**src/rtl/cmp_pkg.sv**
```systemverilog
// Shared definitions for the sequential magnitude comparator.
//   state_t : FSM state encodings (ST_IDLE, ST_CMP)
//   res_t   : result vector {lt, eq, gt}; RES_* are the legal codes
//   res_of  : maps a chunk's lt/gt outcome onto a result code
package cmp_pkg;

  typedef enum logic {
    ST_IDLE = 1'b0,
    ST_CMP  = 1'b1
  } state_t;

  typedef logic [2:0] res_t;

  localparam res_t RES_NONE = 3'b000;
  localparam res_t RES_LT   = 3'b100;
  localparam res_t RES_EQ   = 3'b010;
  localparam res_t RES_GT   = 3'b001;

  function automatic res_t res_of(input logic lt, input logic gt);
    if (lt)      return RES_LT;
    else if (gt) return RES_GT;
    else         return RES_EQ;
  endfunction

endpackage

```
**src/rtl/seq_mag_comparator_if.sv**
```systemverilog
// Request/result bundle of seq_mag_comparator.
//   start   : compare request
//   A, B    : operands, WIDTH bits
//   busy    : compare in progress
//   done    : one-cycle pulse when L/E/G update
//   L, E, G : A<B, A==B, A>B, held until the next done
// The master drives start/A/B; the slave (the comparator) drives the rest.
interface seq_mag_comparator_if #(
  parameter int WIDTH = 8
);

  logic             start;
  logic [WIDTH-1:0] A;
  logic [WIDTH-1:0] B;
  logic             busy;
  logic             done;
  logic             L;
  logic             E;
  logic             G;

  modport master (
    output start, A, B,
    input  busy, done, L, E, G
  );

  modport slave (
    input  start, A, B,
    output busy, done, L, E, G
  );

endinterface

```
**src/rtl/cmp_chunk.sv**
```systemverilog
// Combinational CHUNK-bit unsigned magnitude comparator.
//   a, b   : CHUNK-bit slices to compare
//   lt     : a < b
//   eq     : a == b
//   gt     : a > b
// Exactly one output is high for any input pair.
module cmp_chunk #(
  parameter int CHUNK = 2
) (
  input  logic [CHUNK-1:0] a,
  input  logic [CHUNK-1:0] b,
  output logic             lt,
  output logic             eq,
  output logic             gt
);

  assign lt = (a <  b);
  assign eq = (a == b);
  assign gt = (a >  b);

endmodule

```
**src/rtl/seq_mag_comparator.sv**
```systemverilog
// Multi-cycle magnitude comparator: walks two WIDTH-bit operands MSB-first,
// CHUNK bits per clock, and reports L/E/G on registered outputs.
//
// Ports
//   clk   : clock, rising edge
//   rst_n : asynchronous active-low reset
//   bus   : seq_mag_comparator_if.slave (start, A, B in; busy, done, L, E, G out)
//
// Parameters
//   WIDTH  : operand width, integer multiple of CHUNK
//   CHUNK  : bits compared per cycle, 1..WIDTH
//   SIGNED : 0 = unsigned, 1 = two's-complement compare
//
// Build option
//   CMP_EARLY_EXIT_EN : when defined, the compare finishes on the first
//                       differing chunk instead of always walking NCHUNK chunks.
//
// state   | meaning
// --------+---------------------------------------------------------------
// ST_IDLE | waiting for start; L/E/G hold the last result
// ST_CMP  | one chunk per cycle from the shift registers; busy=1
module seq_mag_comparator
  import cmp_pkg::*;
#(
  parameter int WIDTH  = 8,
  parameter int CHUNK  = 2,
  parameter int SIGNED = 0
) (
  input  logic                  clk,
  input  logic                  rst_n,
  seq_mag_comparator_if.slave   bus
);

  localparam int NCHUNK = WIDTH / CHUNK;
  localparam int CW     = $clog2(NCHUNK + 1);

  // Flipping both MSBs maps two's-complement ordering onto unsigned ordering.
  localparam logic [WIDTH-1:0] SIGN_MASK =
    (SIGNED != 0) ? (WIDTH'(1) << (WIDTH - 1)) : '0;

  state_t           state;
  state_t           state_nx;

  logic [WIDTH-1:0] sh_a;
  logic [WIDTH-1:0] sh_b;
  logic [CW-1:0]    cnt;
  logic             decided;
  res_t             dec_res;
  res_t             res;
  logic             done_q;

  logic             c_lt;
  logic             c_eq;
  logic             c_gt;
  res_t             chunk_res;
  res_t             final_res;
  logic             last_chunk;
  logic             exit_now;

  logic             load;
  logic             step;
  logic             finish;

  cmp_chunk #(
    .CHUNK (CHUNK)
  ) u_chunk (
    .a  (sh_a[WIDTH-1 -: CHUNK]),
    .b  (sh_b[WIDTH-1 -: CHUNK]),
    .lt (c_lt),
    .eq (c_eq),
    .gt (c_gt)
  );

  assign chunk_res  = res_of(c_lt, c_gt);
  assign last_chunk = (cnt == CW'(1));

  // An earlier differing chunk always wins; otherwise the current chunk
  // decides, and equality falls out when no chunk ever differed.
  assign final_res  = decided ? dec_res : chunk_res;

`ifdef CMP_EARLY_EXIT_EN
  assign exit_now = last_chunk || (!decided && !c_eq);
`else
  assign exit_now = last_chunk;
`endif

  always_ff @(posedge clk or negedge rst_n) begin
    if (!rst_n) begin
      state <= ST_IDLE;
    end else begin
      state <= state_nx;
    end
  end

  always_comb begin
    state_nx = state;
    load     = 1'b0;
    step     = 1'b0;
    finish   = 1'b0;
    case (state)
      ST_IDLE: begin
        if (bus.start) begin
          load     = 1'b1;
          state_nx = ST_CMP;
        end
      end
      ST_CMP: begin
        step = 1'b1;
        if (exit_now) begin
          finish   = 1'b1;
          state_nx = ST_IDLE;
        end
      end
      default: begin
        state_nx = ST_IDLE;
      end
    endcase
  end

  always_ff @(posedge clk or negedge rst_n) begin
    if (!rst_n) begin
      sh_a    <= '0;
      sh_b    <= '0;
      cnt     <= '0;
      decided <= 1'b0;
      dec_res <= RES_NONE;
      res     <= RES_NONE;
      done_q  <= 1'b0;
    end else begin
      done_q <= finish;
      if (load) begin
        sh_a    <= bus.A ^ SIGN_MASK;
        sh_b    <= bus.B ^ SIGN_MASK;
        cnt     <= CW'(NCHUNK);
        decided <= 1'b0;
        dec_res <= RES_NONE;
      end else if (step) begin
        sh_a <= sh_a << CHUNK;
        sh_b <= sh_b << CHUNK;
        cnt  <= cnt - CW'(1);
        if (!decided && !c_eq) begin
          decided <= 1'b1;
          dec_res <= chunk_res;
        end
      end
      if (finish) begin
        res <= final_res;
      end
    end
  end

  // busy decodes the state flop directly, so it is still a registered output.
  assign bus.busy = (state == ST_CMP);
  assign bus.done = done_q;
  assign bus.L    = res[2];
  assign bus.E    = res[1];
  assign bus.G    = res[0];

endmodule

```
**src/flat_wrapper.sv**
```systemverilog
// flat-port wrapper written by rule: the top's interface ports become plain ports
module seq_mag_comparator_flat import cmp_pkg::*;
#(
  parameter int WIDTH  = 8,
  parameter int CHUNK  = 2,
  parameter int SIGNED = 0
)
  (clk, rst_n, bus_start, bus_A, bus_B, bus_busy, bus_done, bus_L, bus_E, bus_G);
  seq_mag_comparator_if #(.WIDTH(WIDTH)) bus_i ();
  input  logic clk;
  input  logic rst_n;
  input wire logic [$bits(bus_i.start)-1:0] bus_start;
  input wire logic [$bits(bus_i.A)-1:0] bus_A;
  input wire logic [$bits(bus_i.B)-1:0] bus_B;
  output wire logic [$bits(bus_i.busy)-1:0] bus_busy;
  output wire logic [$bits(bus_i.done)-1:0] bus_done;
  output wire logic [$bits(bus_i.L)-1:0] bus_L;
  output wire logic [$bits(bus_i.E)-1:0] bus_E;
  output wire logic [$bits(bus_i.G)-1:0] bus_G;
  assign bus_i.start = bus_start;
  assign bus_i.A = bus_A;
  assign bus_i.B = bus_B;
  assign bus_busy = bus_i.busy;
  assign bus_done = bus_i.done;
  assign bus_L = bus_i.L;
  assign bus_E = bus_i.E;
  assign bus_G = bus_i.G;
  seq_mag_comparator #(.WIDTH(WIDTH), .CHUNK(CHUNK), .SIGNED(SIGNED)) u_core (.clk(clk), .rst_n(rst_n), .bus(bus_i));
endmodule
```
**config.mk**
```make
export PLATFORM = ihp-sg13g2
export DESIGN_NAME = seq_mag_comparator_flat
export DESIGN_NICKNAME = d
export VERILOG_FILES = /design/src/rtl/cmp_pkg.sv /design/src/rtl/seq_mag_comparator_if.sv /design/src/rtl/cmp_chunk.sv /design/src/rtl/seq_mag_comparator.sv /design/src/flat_wrapper.sv
export SDC_FILE = /design/constraint.sdc
export NUM_CORES = 1
export LEC_CHECK = 0
export BUFFER_PORTS_ARGS = -buffer_cell sg13g2_buf_2
export CAP_MARGIN = 5
export CORE_MARGIN = 20
export CORE_UTILIZATION = 59
export CTS_CLUSTER_DIAMETER = 120
export CTS_CLUSTER_SIZE = 4
export DETAILED_ROUTE_END_ITERATION = 8
export PLACE_DENSITY = 0.93
export SLEW_MARGIN = 20
export SYNTH_ARGS = -nofsm -noshare
export SYNTH_HDL_FRONTEND = slang
export SYNTH_SLANG_ARGS = --single-unit
```
**constraint.sdc**
```tcl
create_clock -name clk -period 1.5 [get_ports clk]
set_input_delay 0.3 -clock clk [delete_from_list [all_inputs] [get_ports clk]]
set_output_delay 0.3 -clock clk [all_outputs]
set_load 0.02 [all_outputs]
```
**ihp-sg13g2_excerpts/config.mk**
```make
# Excerpt of ihp-sg13g2/config.mk
# A value set with ?= is a default, which the design's own settings replace.
export DONT_USE_CELLS += \
sg13g2_lgcp_1 \
sg13g2_sighold \
sg13g2_slgcp_1 \
sg13g2_dfrbp_2
export IO_PLACER_V ?= Metal2
export IO_PLACER_H ?= Metal3
export CORE_MARGIN ?= 17.5
export PLACE_DENSITY ?= 0.65
export MIN_ROUTING_LAYER    ?= Metal2
export MAX_ROUTING_LAYER    ?= Metal5
```
**ihp-sg13g2_excerpts/tech.lef**
```lef
# Excerpt of ihp-sg13g2/lef/sg13g2_tech.lef
LAYER Metal1
  TYPE ROUTING ;
  DIRECTION HORIZONTAL ;
  PITCH 0.42 ;
  WIDTH 0.16 ;
END Metal1
LAYER Metal2
  TYPE ROUTING ;
  DIRECTION VERTICAL ;
  PITCH 0.48 ;
  WIDTH 0.20 ;
END Metal2
LAYER Metal3
  TYPE ROUTING ;
  DIRECTION HORIZONTAL ;
  PITCH 0.42 ;
  WIDTH 0.20 ;
END Metal3
LAYER Metal4
  TYPE ROUTING ;
  DIRECTION VERTICAL ;
  PITCH 0.48 ;
  WIDTH 0.20 ;
END Metal4
LAYER Metal5
  TYPE ROUTING ;
  DIRECTION HORIZONTAL ;
  PITCH 0.42 ;
  WIDTH 0.20 ;
END Metal5
# Excerpt of ihp-sg13g2/lef/sg13g2_stdcell.lef
SITE CoreSite
  CLASS CORE ;
  SIZE 0.48 BY 3.78 ;
END CoreSite
```
**ihp-sg13g2_excerpts/setRC.tcl**
```tcl
# Excerpt of ihp-sg13g2/setRC.tcl
# Resistance in kohm and capacitance in pF, per um of wire. Final timing uses extracted values instead.
set_layer_rc -layer Metal2 -resistance 2.53519E-03 -capacitance 1.69121E-04
set_layer_rc -layer Metal3 -resistance 1.54329E-03 -capacitance 1.82832E-04
set_layer_rc -layer Metal4 -resistance 6.31424E-04 -capacitance 1.66454E-04
set_layer_rc -layer Metal5 -resistance 6.84051E-04 -capacitance 8.57431E-05
set_wire_rc -signal -resistance 2.07259E-03 -capacitance 1.73072E-04
set_wire_rc -clock -resistance 2.48603E-03 -capacitance 1.44812E-04
```
**ihp-sg13g2_excerpts/cells.lib**
```liberty
/* Parts of the Liberty data used for synthesis and timing (excerpt, values as in the source).
   Cells: for some kinds of gate, the type with the most instances after synthesis of run 1. Some
   cells of the worst setup path after synthesis of run 1 are included. Some of that path's arcs
   have their delay table, with only the index points near the path's slews and loads. Where several
   tables fit an arc's edges, the slowest sets its delay; tables that set no delay on this path are
   left out. Everything else is left out. */
/* ihp-sg13g2/lib/sg13g2_stdcell_typ_1p20V_25C.lib */
library (sg13g2_stdcell_typ_1p20V_25C) {
  delay_model : table_lookup;
  capacitive_load_unit (1,pf);
  leakage_power_unit : "1pW";
  time_unit : "1ns";
  voltage_unit : "1V";
  nom_temperature : 25;
  nom_voltage : 1.2;
  operating_conditions (sg13g2_stdcell_typ_1p20V_25C) {
    process : 1;
    temperature : 25;
    voltage : 1.2;
  }
  lu_table_template (TIMING_DELAY_7x7ds1) {
    variable_1 : input_net_transition;
    variable_2 : total_output_net_capacitance;
  }
  cell (sg13g2_a21oi_1) {
    area : 9.072;
    cell_leakage_power : 114.477;
    pin (Y) {
      direction : "output";
      function : "!((A1*A2)+B1)";
    }
    pin (A1) {
      direction : "input";
      capacitance : 0.00301392;
      rise_capacitance : 0.00298592;
      fall_capacitance : 0.00304192;
    }
    pin (A2) {
      direction : "input";
      capacitance : 0.00304949;
      rise_capacitance : 0.00309582;
      fall_capacitance : 0.00300316;
    }
    pin (B1) {
      direction : "input";
      capacitance : 0.00287829;
      rise_capacitance : 0.0029488;
      fall_capacitance : 0.00280779;
    }
  }
  cell (sg13g2_buf_8) {
    area : 23.5872;
    pin (X) {
      direction : "output";
      function : "A";
      timing () {
        related_pin : "A";
        timing_sense : positive_unate;
        timing_type : combinational;
        cell_rise (TIMING_DELAY_7x7ds1) {
          index_1 ("0.0966, 0.174, 0.3294");
          index_2 ("0.001, 0.1872");
          values ( \
            "0.0936785, 0.167695", \
            "0.118276, 0.194256", \
            "0.153844, 0.234287" \
          );
        }
      }
    }
    pin (A) {
      direction : "input";
      capacitance : 0.00856578;
      rise_capacitance : 0.00870885;
      fall_capacitance : 0.00842272;
    }
  }
  cell (sg13g2_dfrbpq_1) {
    area : 48.9888;
    cell_leakage_power : 510.516;
    pin (Q) {
      direction : "output";
      function : "IQ";
      timing () {
        related_pin : "CLK";
        timing_sense : non_unate;
        timing_type : rising_edge;
        cell_rise (TIMING_DELAY_7x7ds1) {
          index_1 ("0.0186, 0.0966");
          index_2 ("0.001, 0.0234, 0.039, 0.0648");
          values ( \
            "0.156312, 0.221556, 0.264872, 0.336742", \
            "0.193883, 0.259702, 0.303134, 0.374646" \
          );
        }
      }
    }
    pin (CLK) {
      direction : "input";
      capacitance : 0.00276968;
      rise_capacitance : 0.00296935;
      fall_capacitance : 0.00253673;
    }
    pin (D) {
      direction : "input";
      capacitance : 0.00141962;
      rise_capacitance : 0.00140953;
      fall_capacitance : 0.00142972;
    }
    pin (RESET_B) {
      direction : "input";
      capacitance : 0.00508666;
      rise_capacitance : 0.00509659;
      fall_capacitance : 0.00507838;
    }
    ff (IQ,IQN) {
      clear : "RESET_B'";
      clocked_on : "CLK";
      next_state : "D";
    }
  }
  cell (sg13g2_inv_4) {
    area : 10.8864;
    pin (Y) {
      direction : "output";
      function : "!(A)";
      timing () {
        related_pin : "A";
        timing_sense : negative_unate;
        timing_type : combinational;
        cell_fall (TIMING_DELAY_7x7ds1) {
          index_1 ("0.0186, 0.0966, 0.174");
          index_2 ("0.001, 0.0936");
          values ( \
            "0.0162646, 0.0721143", \
            "0.0319803, 0.117677", \
            "0.0399339, 0.151627" \
          );
        }
      }
    }
    pin (A) {
      direction : "input";
      capacitance : 0.0112211;
      rise_capacitance : 0.0114223;
      fall_capacitance : 0.0110198;
    }
  }
  cell (sg13g2_mux2_1) {
    area : 18.144;
    pin (X) {
      direction : "output";
      function : "(!S*A0)+(S*A1)";
      timing () {
        related_pin : "S";
        timing_sense : negative_unate;
        timing_type : combinational;
        when : "(A0 * !A1)";
        cell_fall (TIMING_DELAY_7x7ds1) {
          index_1 ("0.174, 0.3294");
          index_2 ("0.001, 0.0234, 0.039");
          values ( \
            "0.193266, 0.259153, 0.295551", \
            "0.223782, 0.289763, 0.326061" \
          );
        }
      }
    }
    pin (A0) {
      direction : "input";
      capacitance : 0.00278055;
      rise_capacitance : 0.00282301;
      fall_capacitance : 0.00273808;
    }
    pin (A1) {
      direction : "input";
      capacitance : 0.00288461;
      rise_capacitance : 0.0029269;
      fall_capacitance : 0.00284232;
    }
    pin (S) {
      direction : "input";
      capacitance : 0.00505031;
      rise_capacitance : 0.00509659;
      fall_capacitance : 0.00500403;
    }
  }
  cell (sg13g2_nand2_1) {
    area : 7.2576;
    cell_leakage_power : 81.2456;
    pin (Y) {
      direction : "output";
      function : "!(A*B)";
    }
    pin (A) {
      direction : "input";
      capacitance : 0.00288593;
      rise_capacitance : 0.00292764;
      fall_capacitance : 0.00284422;
    }
    pin (B) {
      direction : "input";
      capacitance : 0.00297812;
      rise_capacitance : 0.00309603;
      fall_capacitance : 0.0028602;
    }
  }
  cell (sg13g2_nor4_2) {
    area : 21.7728;
    pin (Y) {
      direction : "output";
      function : "!(A+B+C+D)";
      timing () {
        related_pin : "A";
        timing_sense : negative_unate;
        timing_type : combinational;
        cell_rise (TIMING_DELAY_7x7ds1) {
          index_1 ("0.0186, 0.0966, 0.174");
          index_2 ("0.001, 0.0468");
          values ( \
            "0.111204, 0.386114", \
            "0.13666, 0.41212", \
            "0.153314, 0.431654" \
          );
        }
      }
    }
    pin (A) {
      direction : "input";
      capacitance : 0.00575888;
      rise_capacitance : 0.00569235;
      fall_capacitance : 0.0058254;
    }
    pin (B) {
      direction : "input";
      capacitance : 0.00571716;
      rise_capacitance : 0.00569981;
      fall_capacitance : 0.0057345;
    }
    pin (C) {
      direction : "input";
      capacitance : 0.00567206;
      rise_capacitance : 0.00570015;
      fall_capacitance : 0.00564397;
    }
    pin (D) {
      direction : "input";
      capacitance : 0.00553397;
      rise_capacitance : 0.00571868;
      fall_capacitance : 0.00534926;
    }
  }
}
```
### Word-level counts from Yosys, hierarchy flattened

Index checks and enable logic that the tools add are counted.

* input bits: 19
* bits in writable memories: 0
* register bits after elaboration: 28
* bits in latches: 0
* word-level logic and storage cells: 42
* output and inout port bits: 5
* memories kept: 0
* memory bits (read-only): 0

* reduce and logical (&&, ||, !) cells: 6
* multiplexer cells: 22
* $add $sub $neg: 1
* divide/modulo/power cells: 0
* order comparisons: 2
* shifts and indexed selects: 0
* bitwise gates (word level): 1
* multiply operators: 0
* equality and inequality tests: 2

Operators with widths (number)
* 8-bit 2-to-1 mux: 4
* 3-bit 2-to-1 mux: 7
* 1-bit 2-to-1 mux: 9
* 2-bit nonzero test: 2
* 3-bit by 1-bit == test with 1-bit output (second input constant): 1
* 3-bit by 1-bit subtractor with 3-bit output (second input constant): 1
* 2-bit == test: 1
* 2-bit > comparator: 1
* 1-bit zero test: 2
* 2-bit less-than comparator: 1
* 2-bit 2-to-1 mux: 1
* 1-bit case mux with 2 select lines: 1
* 2-bit AND reduction: 1
* 1-bit logical AND: 1
* 1-bit inverter: 1

### Logic depth before layout (Yosys ltp)

Gate-level depths: netlist of run 1.

* depth after elaboration: 6
* depth in mapped cells: 5
* mapped depth without buffers: 4

### Cells and area by module

Synthesis of run 1 repeated with hierarchy kept, for this count alone.

* cells, all modules: 143
* area total of the unflattened synthesis: 2464.0 µm²

By module, submodules not included
* seq_mag_comparator: sequential area each 1371.7 µm², cells an instance 132, instances 1, area an instance 2362.3 µm²
* cmp_chunk: sequential area each 0.0 µm², cells an instance 11, instances 1, area an instance 101.6 µm²

### Worst setup path before layout of run 1

Ideal clock, no wire load.

* kind: register to register
* start point: register u_core.state, in the netlist u_core.bus.busy
* end point: register u_core.res[0]
* library setup time: 0.122 ns
* period minus slack after synthesis: 0.914 ns
* cell stages (with the launch flop): 5
* setup slack: 0.586 ns
* buffers on the path: 1
* data required time: 1.378 ns
* arrival time: 0.792 ns
* cell sequence: dfrbpq_1 -> buf_8 -> inv_4 -> nor4_2 -> mux2_1

* longest elaborated chain between the ends: 1

Ends and longest elaborated chain
* start, declared: line seq_mag_comparator.sv:41 `state_t state;`
* start signal, assigned: line seq_mag_comparator.sv:91 `state <= state_nx;`
* 1-bit 2-to-1 mux: line seq_mag_comparator.sv:100 `case (state)`
* via u_core.finish: line seq_mag_comparator.sv:62 `logic finish;`
* end signal, assigned: line seq_mag_comparator.sv:147 `res <= final_res;`
* end, declared: line seq_mag_comparator.sv:49 `res_t res;`

The timed path passes the listed nets, and every way through them passes these cells.
A chain may end at the register's enable or synchronous reset.

### Final worst setup path of run 1

* start point: register u_core.state, in the netlist u_core.bus.busy
* end point: register u_core.sh_a[2]

* longest elaborated chain between the ends: 2
* elaborated cells between the ends (all ways): 4
* those cells by class: mux: 3; reduce/logical: 1

Ends and longest elaborated chain
* 1-bit 2-to-1 mux: line seq_mag_comparator.sv:100
* 8-bit 2-to-1 mux / 2-bit nonzero test (equally long branches)
* end signal, assigned: line seq_mag_comparator.sv:132 `sh_a <= bus.A ^ SIGN_MASK;`
* end signal, assigned: line seq_mag_comparator.sv:138 `sh_a <= sh_a << CHUNK;`
* end, declared: line seq_mag_comparator.sv:44 `logic [WIDTH-1:0] sh_a;`

Parallel ways exist; a longest one is shown, timed or not.

### Cells and area after synthesis of run 1, for the excerpt's cell types

Cells by type
* dfrbpq_1: number 28, area of all instances 1371.7 µm²
* a21oi_1: number 19, area of all instances 172.4 µm²
* nand2_1: number 18, area of all instances 130.6 µm²
* mux2_1: number 4, area of all instances 72.6 µm²
* buf_8: number 1, area of all instances 23.6 µm²
* nor4_2: number 1, area of all instances 21.8 µm²
* inv_4: number 1, area of all instances 10.9 µm²
* types not in the excerpt (11): number 67, area of all instances 598.7 µm²
* total: number 139, area of all instances 2402.2 µm²

### Cell delays on the worst setup path before layout of run 1

Ideal clock, no wire load.

* kind: register to register
* launch clock arrival: 0.0000 ns

Arcs
* dfrbpq_1: arc CLK to Q, edge in and out rise to rise, slew at the input 0.0000 ns, output load 0.0287 pF, arc delay 0.2272 ns, output arrival 0.2272 ns
* buf_8: arc A to X, edge in and out rise to rise, slew at the input 0.1244 ns, output load 0.0274 pF, arc delay 0.1131 ns, output arrival 0.3403 ns
* inv_4: arc A to Y, edge in and out rise to fall, slew at the input 0.0319 ns, output load 0.0091 pF, arc delay 0.0243 ns, output arrival 0.3646 ns
* nor4_2: arc A to Y, edge in and out fall to rise, slew at the input 0.0156 ns, output load 0.0197 pF, arc delay 0.2225 ns, output arrival 0.5871 ns
* mux2_1: arc S to X, edge in and out rise to fall, slew at the input 0.2250 ns, output load 0.0014 pF, arc delay 0.2046 ns, output arrival 0.7917 ns

* arrival time: 0.7917 ns
* data required time: 1.3779 ns
* setup slack: 0.5863 ns

==> flow_metrics.py, run 1 <==
metrics = {
    "critical_path": {
        "critPathArrivalTime_ns": 1.11,
        "crit_slowest_cell": "dfrbpq_1",
        "crit_required_ns": 1.58,
        "cp_common_cell": "buf_1",
        "path_cells": "buf_1 -> buf_1 -> buf_1 -> nand2_1 -> o21ai_1",
        "end_kind": "register",
        "r2r_start": "u_core.bus.busy$_DFF_PN0_",
        "critPathBufInv": 3,
        "cpPeakStageDelay_ns": 0.26,
        "critPathKind": "register to register",
        "rr_endpoint": "u_core.sh_a[2]$_DFFE_PN0P_",
        "rrSetupSlack_ns": 0.47,
        "cp-start-kind": "register",
        "worstPathMaxFanout": 8,
        "path_delay_family": "buffers and inverters",
        "reg2reg_depth": 5,
    },
    "logic_synthesis": {
        "syn-num-nets": 158,
        "synth_area_per_cell_sq_um": 17.3,
        "ys_warn_count": 1,
        "syn_area_sq_um": 2400,
        "yosysUniqueCellTypes": 18,
        "synth-seq-area-share_pct": 57.1,
        "syn_inst": 139,
        "ys_ff_latch": 28,
        "ys_top_cells_by_area": "dfrbpq_1 (57%), a21oi_1 (7.2%), o21ai_1 (6.0%), nor2b_1 (5.7%), nand2_1 (5.4%)",
        "netlist.top_cell.by_area": "dfrbpq_1",
        "netlist.area_leader.share_pct": 57.1,
    },
    "drt": {
        "wl_um": 3840,
        "detail-route-antenna-nets": 0,
        "viasPerCell": 6.06,
        "drc": 0,
        "metal2_length_um": 2190,
        "wl_per_cell_um": 22.3,
        "metal3WireLength_um": 1570,
        "drt-initial-drc-count": 66,
        "dr_wl_metal4_um": 86,
        "via_count": 1043,
        "firstDrtPassIters": 4,
    },
    "timing": {
        "drv_fanout": 0,
        "relSlewSlack_pct": 89.4,
        "fin_crit_ns": 1.03,
        "worst_pin_slew_ns": 0.265,
        "finalCritPeriodShare_pct": 68.8,
        "hold_viol_final": 0,
        "fin_ws_ns": 0.468,
        "fmax_ghz": 0.969,
        "slew_viol_final": 0,
        "finalSetupViolCount": 0,
        "rsz0062_at_grt": "no",
        "clock-skew-final_ns": 0.00589,
        "setup_tns_ns": 0,
    },
    "die": {
        "rows": 16,
        "fp.dieW_um": 104,
        "die_y_um": 104,
        "tapCellCount": 0,
        "core-area_sq_um": 3830,
        "start_util_pct": 62.7,
        "die_area_sq_um": 10800,
        "io_pins": 24,
    },
    "clocking": {
        "cts_sinks": 28,
        "tritoncts": "done",
        "clk_pin_slew_ns": 0.08,
        "holdBufCountCts": 0,
        "post_cts_resized": 0,
        "cts_root_buf": "buf_2",
        "clockBufferDepth": 2,
        "cts-buffers-inserted": 5,
        "clock_latency_ns": 0.21,
        "postCtsSetupBuffers": 0,
        "ctsHtreeMaxLevel": 2,
    },
    "pwr": {
        "p_switching_mw": 0.595,
        "power.density_nw_per_um2": 867,
        "seqPwrFrac_pct": 63.7,
        "pwr-share-clk_pct": 9.0,
        "swShare_pct": 25.6,
        "vdd_drop_max_mv": 5.86,
        "p_leak_nw": 88.0,
        "pwr-share-comb_pct": 27.3,
        "internal-power_mw": 1.73,
    },
    "flow_run": {
        "timing.max_cap.violations": 0,
    },
    "place": {
        "post-place-ws_ns": 0.473,
        "hpwl_um": 3090,
        "io_buffers": 23,
        "dp_cells": 167,
        "place.gp.congestion": 0.510,
    },
    "global_routing": {
        "grt.overflow.total": 0,
        "track_usage_pct": 5.60,
        "grt_pass1_vias": 1090,
        "grt_pass1_wl_um": 6600,
        "grt_max_degree": 9,
        "antenna_found_initial": 0,
    },
    "finish": {
        "n_fill_cell": 176,
        "fin_cells": 172,
        "area_growth_pct": 11.4,
        "multi_input_area_sq_um": 918,
        "ff_latch_area_sq_um": 1370,
        "antenna_cells": 0,
        "drive_gt1_share_pct": 17.4,
        "nNetsFinal": 193,
    },
    "worst_hold_path": {
        "whs_path_depth": 3,
        "hold_end": "u_core.sh_b[1]$_DFFE_PN0P_",
        "hold_class": "input port to register",
        "min_from": "bus_B[1]",
    },
    "run_status": {
        "outcome": "finished clean",
    },
}
-- sequential cells by signal, summed over array words and instances (netlist names) --
signal	cells
u_core.bus.done	1
u_core.decided	1
u_core.dec_res	3
u_core.sh_b	8
u_core.bus.busy	1
u_core.res	3
u_core.cnt	3
u_core.sh_a	8
-- worst max path at each step --
stage | to | slack (ns) | startpoint | depth (start not counted)
floorplan | u_core.res[0]$_DFFE_PN0P_ | 0.59 | u_core.bus.busy$_DFF_PN0_ | 4
global placement | u_core.sh_b[2]$_DFFE_PN0P_ | 0.52 | u_core.bus.busy$_DFF_PN0_ | 5
detailed placement | u_core.sh_b[2]$_DFFE_PN0P_ | 0.47 | bus_start | 6
CTS | u_core.sh_a[2]$_DFFE_PN0P_ | 0.45 | u_core.bus.busy$_DFF_PN0_ | 5
global route | u_core.sh_b[2]$_DFFE_PN0P_ | 0.33 | u_core.bus.busy$_DFF_PN0_ | 5
finish | u_core.sh_a[2]$_DFFE_PN0P_ | 0.47 | u_core.bus.busy$_DFF_PN0_ | 5
-- cells in the mapped netlist --
cell	number
nand2b_1	7
inv_1	5
dfrbpq_1	28
xnor2_1	4
mux2_1	4
nor2b_1	15
a22oi_1	2
o21ai_1	16
nor2_1	6
a21o_1	2
nand3_1	1
buf_8	1
nor3_1	2
buf_1	7
inv_4	1
a21oi_1	19
nand2_1	18
nor4_2	1
-- tightest hold or removal path: stages --
cell and delay, ns:
buf_2 0.06, nand2_1 0.04, a21oi_1 0.05
-- placed cells by master (no fill, tap or decap) --
cell type | synthesis | routed
buf_2 | 0 | 28
dfrbpq_1 | 28 | 28
a22oi_1 | 2 | 2
nand2_1 | 18 | 18
a21o_1 | 2 | 2
inv_1 | 5 | 5
nor2_1 | 6 | 6
o21ai_1 | 16 | 16
nor3_1 | 2 | 2
nand2b_1 | 7 | 7
nor2b_1 | 15 | 15
mux2_1 | 4 | 4
xnor2_1 | 4 | 4
buf_1 | 7 | 13
nand3_1 | 1 | 1
nor4_2 | 1 | 1
a21oi_1 | 19 | 19
inv_4 | 1 | 1
-- metrics by stage --
step / util [%] / area (sq um) / hold WS, ns / total power [mW]
floorplan: - / 2400 / 0.261 / 1.96
global placement: 68.7 / 2630 / 0.272 / 2.08
detailed placement: 68.7 / 2630 / 0.278 / 2.13
CTS: 69.8 / 2680 / 0.251 / 2.33
global route: 69.8 / 2680 / 0.234 / 2.45
finish: 69.8 / 2680 / 0.258 / 2.32
-- cell families (layout without fill, tap and decap cells) --
logic type,after synthesis,count (layout),share of synthesized area (%)
compound gates,39,39,15.2
mux,4,4,3.02
flops,28,28,57.1
xor+xnor,4,4,2.42
buf+inv,14,47,4.68
simple gates,50,50,17.6
-- area by class of cell --
class / count / area share, %
timing repair buffer: 36 / 11.3
sequential: 28 / 51.3
inverter: 6 / 1.42
multi-input combinational: 97 / 34.3
clock buffer: 5 / 1.69
-- layer usage --
layer | track usage, % | share of wire [%] | vias to the layer above
Metal5 | 0 | 0 | -
Metal4 | 0 | 2.2 | 0
Metal3 | 7.60 | 41 | 26
Metal2 | 15.9 | 57 | 465
Metal1 | - | - | 552
-- power groups by stage --
stage                     registers, mW  clock network, mW  logic (mW)
after global routing               1.50              0.234       0.716
after floorplan                    1.49                  0       0.467
final                              1.48              0.209       0.634
after global placement             1.49                  0       0.590
after detailed placement           1.50                  0       0.634
after CTS                          1.48              0.215       0.635
No activity file was read; power rests on OpenSTA's default activity.
==> inputs of run 2 (changes only) <==
Settings changed: ABC_AREA set to 1, CORE_UTILIZATION 59 to 55, PLACE_DENSITY 0.93 to 0.89.
Clock period 1.5 ns to 1.1 ns, I/O delays scaled along.
==> run 2 against run 1 <==
Against the previous run:
- global-route usage is 0.31 points lower
- clock-buffer cell count is the same
- combinational power down 4.4%
- worst hold slack got worse by 0.075 ns
- register-to-register slack got worse by 0.31 ns
- synthesized cell count up 5.8%
- critical path type unchanged
- critical endpoint is now u_core.dec_res[0]$_DFFE_PN0P_
- largest cell class unchanged
- largest power group unchanged
==> flow_metrics.py, run 2 <==
metrics = {
    "finish": {
        "n_fill_cell": 200,
        "drive_gt1_share_pct": 24.9,
        "area_growth_pct": 11.7,
        "antenna_cells": 0,
        "fin_util_pct": 66.7,
        "final_common_cell": "nand2_1",
        "nNetsFinal": 202,
        "top_regs": "u_core.sh_a x8, u_core.sh_b x8",
        "final_cell_mix": "nand2_1 (47), buf_2 (29), dfrbpq_1 (28)",
        "fin_area_sq_um": 2610,
    },
    "timing": {
        "clock-skew-final_ns": 0.00525,
        "fmax_ghz": 1.06,
        "setup_tns_ns": 0,
        "finalCritPeriodShare_pct": 85.5,
        "fin_crit_ns": 0.941,
        "fin_ws_ns": 0.159,
        "finalSetupViolCount": 0,
        "slew_viol_final": 0,
        "hold_viol_final": 0,
        "rsz0062_at_grt": "no",
        "drv_fanout": 0,
        "relSlewSlack_pct": 91.7,
        "worst_pin_slew_ns": 0.209,
    },
    "logic_synthesis": {
        "ys_warn_count": 1,
        "netlist.top_cell.by_area": "dfrbpq_1",
        "synth.most_common_cell": "nand2_1",
        "ys.flop_type": "dfrbpq_1",
        "syn_inst": 147,
        "synth_xor_area_share_pct": 0,
        "synth-seq-area-share_pct": 58.7,
        "synth_comb_area_leader": "simple AND/OR/NAND/NOR gates",
        "yosysUniqueCellTypes": 18,
        "ys_top_cells_by_area": "dfrbpq_1 (59%), nand2_1 (15%), nand3_1 (6.2%), nor2_2 (3.7%), inv_1 (3.3%)",
        "synth-compound-area-share_pct": 5.51,
        "synth_area_per_cell_sq_um": 15.9,
        "yosys.area_share.simple_pct": 28.2,
        "syn_area_sq_um": 2340,
        "ys_ff_latch": 28,
        "synthTopCellsByCount": "nand2_1 (47), dfrbpq_1 (28), nand3_1 (16)",
        "syn-num-nets": 166,
        "synthMuxAreaShare_pct": 0,
        "netlist.area_leader.share_pct": 58.7,
    },
    "critical_path": {
        "end_kind": "register",
        "crit_cells": 5,
        "path_delay_family": "simple AND/OR/NAND/NOR gates",
        "crit_required_ns": 1.19,
        "critPathKind": "register to register",
        "crit_path_end": "u_core.dec_res[0]$_DFFE_PN0P_",
        "rrSetupSlack_ns": 0.16,
        "critPathArrivalTime_ns": 1.03,
        "cpPeakStageDelay_ns": 0.26,
        "cp-start-kind": "register",
        "rr_endpoint": "u_core.dec_res[0]$_DFFE_PN0P_",
        "r2r_start": "u_core.bus.busy$_DFF_PN0_",
        "path_cells": "buf_1 -> nand3_1 -> nor2_2 -> inv_1 -> nand2_1",
        "critPathBufInv": 2,
        "worstPathMaxFanout": 7,
        "reg2reg_depth": 5,
        "crit_slowest_cell": "dfrbpq_1",
        "crit_start": "u_core.bus.busy$_DFF_PN0_",
    },
    "pwr": {
        "p_leak_nw": 95.2,
        "p_total_mw": 2.85,
        "power.density_nw_per_um2": 1090,
        "vdd_drop_max_mv": 7.96,
    },
    "place": {
        "io_buffers": 23,
        "post-place-ws_ns": 0.176,
        "place.gp.congestion": 0.534,
        "placed_cell_area_sq_um": 2570,
        "hpwl_um": 2990,
    },
    "die": {
        "die_area_sq_um": 11100,
        "core-area_sq_um": 3920,
        "tapCellCount": 0,
        "die_y_um": 105,
        "rows": 16,
        "io_pins": 24,
        "start_util_pct": 59.7,
        "fp.dieW_um": 105,
    },
    "clocking": {
        "postCtsSetupBuffers": 0,
        "cts-buffers-inserted": 5,
        "ctsHtreeMaxLevel": 2,
        "clk_pin_slew_ns": 0.07,
        "tritoncts": "done",
        "cts_root_buf": "buf_2",
        "clock_latency_ns": 0.21,
        "cts_sinks": 28,
        "clockBufferDepth": 2,
        "holdBufCountCts": 0,
        "post_cts_resized": 0,
    },
    "run_status": {
        "outcome": "finished clean",
    },
    "global_routing": {
        "antenna_found_initial": 0,
        "track_usage_pct": 5.29,
        "grt.overflow.total": 0,
        "grt_max_degree": 9,
        "grt_pass1_wl_um": 6200,
        "grt_pass1_vias": 1047,
    },
    "drt": {
        "metal2_length_um": 1910,
        "metal3WireLength_um": 1610,
        "via_count": 1017,
        "wl_per_cell_um": 20.4,
        "drt-initial-drc-count": 43,
        "detail-route-antenna-nets": 0,
        "viasPerCell": 5.62,
        "dr_wl_metal4_um": 150,
        "drc": 0,
        "wl_um": 3700,
        "firstDrtPassIters": 5,
    },
    "flow_run": {
        "timing.max_cap.violations": 0,
    },
    "worst_hold_path": {
        "hold_class": "input port to register",
    },
}
run 2: cell count changes after synthesis, moves of 8 or more:
cell / before / now
inv_1: 5 / 14
a21oi_1: 19 / 7
nor2b_1: 15 / 0
nand3_1: 1 / 16
nor2_2: 0 / 8
o21ai_1: 16 / 6
nand2_1: 18 / 47
run 2: cell type report:
| cell class | instances | area [sq um] | share of cell area [%] |
|---|---|---|---|
| timing repair buffer | 33 | 283 | 10.8 |
| sequential | 28 | 1370 | 52.5 |
| inverter | 20 | 123 | 4.72 |
| multi-input combinational | 95 | 789 | 30.2 |
| clock buffer | 5 | 45.4 | 1.74 |
run 2: metal layers:
metal | global-route usage [%] | share of wire (%) | vias to the layer above
Metal3 | 8.10 | 44 | 26
Metal2 | 13.6 | 52 | 440
Metal1 | - | - | 549
Metal5 | 0 | 0.70 | -
Metal4 | 0.180 | 4.1 | 2
run 2: kinds of logic after synthesis:
kind of cell,after synthesis
flops,28
compound gates,14
buf+inv,24
simple gates,81
run 2: worst min path at each step:
stage                     slack (ns)  cells after the start                             to                          start
after CTS                       0.17                      3     u_core.sh_a[0]$_DFFE_PN0P_                       bus_A[0]
after global routing            0.17                      3     u_core.sh_b[0]$_DFFE_PN0P_                       bus_B[0]
after floorplan                 0.26                      2  u_core.dec_res[1]$_DFFE_PN0P_  u_core.dec_res[1]$_DFFE_PN0P_
final                           0.18                      3     u_core.sh_b[0]$_DFFE_PN0P_                       bus_B[0]
after global placement          0.28                      1      u_core.cnt[2]$_DFFE_PN0P_      u_core.cnt[2]$_DFFE_PN0P_
after detailed placement        0.29                      1      u_core.cnt[2]$_DFFE_PN0P_      u_core.cnt[2]$_DFFE_PN0P_
run 2: power breakdown:
group          internal (mW)  total (mW)  switching (mW)
Clock                 0.0915       0.280           0.188
Combinational          0.243       0.606           0.363
Sequential              1.83        1.96           0.130
Total                   2.17        2.85           0.681
run 2: worst register-to-register path, stage delays in order (launching register included):
cell	delay (ns)
dfrbpq_1	0.26
buf_1	0.17
nand3_1	0.22
nor2_2	0.10
inv_1	0.04
nand2_1	0.04
run 2: metrics by stage:
stage / hold WS [ns] / cells
after floorplan: 0.258 / 147
after global routing: 0.173 / 181
after CTS: 0.174 / 181
after detailed placement: 0.287 / 176
final: 0.182 / 181
after global placement: 0.278 / 176
==> inputs of run 3 (changes only) <==
Settings changed: CORE_UTILIZATION 55 to 49, CTS_CLUSTER_SIZE 4 to 8, PLACE_DENSITY 0.89 to 0.84.
Clock period 1.1 ns to 0.8 ns, I/O delays scaled along.
==> run 3 against run 2 <==
Against the previous run:
- the flow now finishes with violations (setup timing)
- clock-buffer cell count up 3
- utilization down 3.0 points
- non-clock buffer count up 15
- register-to-register slack worse by 0.19 ns
- global-route usage about the same
- via count up 4.1%
- die area up 7.5%
- sequential power up 39%
- cell area up 7.4%
- sequential share of layout area down 3.3 points
- clock power up 64%
- sequential cell count unchanged
- critical endpoint unchanged
- largest power group unchanged
==> flow_metrics.py, run 3 (synthesis results as in run 2) <==
metrics = {
    "timing": {
        "slew_viol_final": 0,
        "finalCritPeriodShare_pct": 103,
        "worst_pin_slew_ns": 0.149,
        "fmax_ghz": 1.21,
        "finalSetupViolCount": 6,
        "fin_ws_ns": -0.0277,
        "whs_ns": 0.108,
        "relSlewSlack_pct": 94.0,
        "fin_crit_ns": 0.828,
        "rsz0062_at_grt": "yes",
        "drv_fanout": 0,
        "clock-skew-final_ns": 0.00966,
        "hold_viol_final": 0,
    },
    "clocking": {
        "clock_latency_ns": 0.22,
        "cts_sinks": 28,
        "clockBufferDepth": 2,
        "holdBufCountCts": 0,
        "cts_root_buf": "buf_2",
        "clk_pin_slew_ns": 0.08,
        "tritoncts": "done",
        "ctsHtreeMaxLevel": 2,
        "cts-buffers-inserted": 5,
    },
    "run_status": {
        "outcome": "finished, violations left",
        "violations": "setup timing",
    },
    "finish": {
        "drive_gt1_share_pct": 31.7,
        "final_cell_mix": "nand2_1 (45), buf_2 (36), dfrbpq_1 (23)",
        "n_fill_cell": 235,
        "fin_util_pct": 63.6,
        "area_growth_pct": 20.0,
        "nNetsFinal": 217,
        "top_regs": "u_core.sh_a x8, u_core.sh_b x8",
        "ff_latch_area_sq_um": 1380,
        "final_common_cell": "nand2_1",
        "antenna_cells": 0,
        "multi_input_area_sq_um": 807,
    },
    "drt": {
        "wl_um": 4220,
        "wl_per_cell_um": 21.2,
        "firstDrtPassIters": 4,
        "via_count": 1059,
        "drt-initial-drc-count": 36,
        "viasPerCell": 5.32,
        "detail-route-antenna-nets": 0,
        "drc": 0,
    },
    "place": {
        "post-place-ws_ns": -0.0809,
        "io_buffers": 23,
        "place.gp.congestion": 0.512,
        "hpwl_um": 3210,
    },
    "critical_path": {
        "rr_endpoint": "u_core.dec_res[0]$_DFFE_PN0P_",
        "crit_slowest_cell": "dfrbpq_2",
        "path_delay_family": "simple AND/OR/NAND/NOR gates",
        "critPathBufInv": 3,
        "rrSetupSlack_ns": -0.03,
        "r2r_start": "u_core.sh_a[6]$_DFFE_PN0P_",
        "critPathKind": "register to register",
        "reg2reg_depth": 9,
        "crit_required_ns": 0.91,
        "cp-start-kind": "register",
        "cpPeakStageDelay_ns": 0.23,
        "critPathArrivalTime_ns": 0.94,
        "cp_common_cell": "nor2_2",
        "worstPathMaxFanout": 3,
        "path_cells": "inv_1 -> nor2_2 -> nor2_2 -> nand2_2 -> nand3_1 -> buf_2 -> nor2_2 -> inv_1 -> nand2_1",
        "end_kind": "register",
    },
    "die": {
        "die_y_um": 109,
        "start_util_pct": 53.0,
        "io_pins": 24,
        "die_area_sq_um": 11900,
        "rows": 17,
        "fp.dieW_um": 109,
        "tapCellCount": 0,
        "core-area_sq_um": 4410,
    },
    "global_routing": {
        "grt_pass1_vias": 1118,
        "antenna_found_initial": 0,
        "grt.overflow.total": 0,
        "grt_max_degree": 9,
        "track_usage_pct": 5.33,
        "grt_pass1_wl_um": 6980,
    },
    "pwr": {
        "vdd_drop_max_mv": 12.9,
        "p_leak_nw": 114,
        "power.density_nw_per_um2": 1490,
    },
    "worst_hold_path": {
        "hold_end": "u_core.sh_b[1]$_DFFE_PN0P_",
        "min_from": "bus_B[1]",
        "hold_class": "input port to register",
        "whs_path_depth": 3,
    },
    "flow_run": {
        "timing.max_cap.violations": 0,
    },
}
## run 3: cell types whose count changed in the layout (fill, tap and decap cells not counted), sizes merged
cell and change:
buf +18
## run 3: worst max path at each step
| stage | from | end | slack [ns] | cells after the start |
|---|---|---|---|---|
| 2_1_floorplan | u_core.sh_a[7]$_DFFE_PN0P_ | u_core.dec_res[0]$_DFFE_PN0P_ | 0.02 | 8 |
| 3_5_place_dp | u_core.sh_a[7]$_DFFE_PN0P_ | u_core.decided$_DFFE_PN0P_ | -0.08 | 7 |
| 5_1_grt | u_core.sh_b[6]$_DFFE_PN0P_ | u_core.dec_res[1]$_DFFE_PN0P_ | -0.10 | 8 |
| 3_3_place_gp | u_core.sh_a[7]$_DFFE_PN0P_ | u_core.dec_res[2]$_DFFE_PN0P_ | 0.02 | 7 |
| 6_report | u_core.sh_a[6]$_DFFE_PN0P_ | u_core.dec_res[0]$_DFFE_PN0P_ | -0.03 | 9 |
| 4_1_cts | u_core.sh_a[7]$_DFFE_PN0P_ | u_core.dec_res[0]$_DFFE_PN0P_ | -0.02 | 9 |
## run 3: timing repair
action | in CTS | in global routing
pin swaps | 0 | 1
gates resized for setup | 7 | 4
setup buffers | 4 | 7
setup endpoints to repair | 7 | 22
## run 3: report_power, final
group	total, mW	internal (mW)	switching [mW]
Sequential	2.72	2.53	0.190
Combinational	1.01	0.437	0.569
Clock	0.460	0.167	0.293
Total	4.18	3.13	1.05
## run 3: per-layer routing
| metal | routed length, um | GRT usage, % | up-vias |
|---|---|---|---|
| Metal2 | 2450 | 14.9 | 451 |
| Metal4 | 94 | 0 | 0 |
| Metal1 | - | - | 582 |
| Metal3 | 1670 | 7.38 | 26 |
| Metal5 | 0 | 0 | - |
## run 3: per-stage QoR
stage	TNS, ns	std cells	power [mW]	area [sq um]
2_1_floorplan	0	147	3.32	2350
3_3_place_gp	0	180	3.59	2630
3_5_place_dp	-0.238	180	3.66	2630
4_1_cts	-0.0353	192	4.15	2740
5_1_grt	-0.562	199	4.40	2810
6_report	-0.0682	199	4.18	2810
## run 3: tightest hold or removal path: cells and delay by family
| family | cells | cell delay [ns] |
|---|---|---|
| AO/OA/AOI/OAI | 1 | 0.06 |
| buffers and inverters | 2 | 0.09 |
## run 3: cell type report
type | count | area share [%]
clock buffers | 8 | 2.39
inverters | 20 | 4.40
multi-input cells | 95 | 28.8
flip-flops and latches | 28 | 49.2
repair buffers | 48 | 15.3
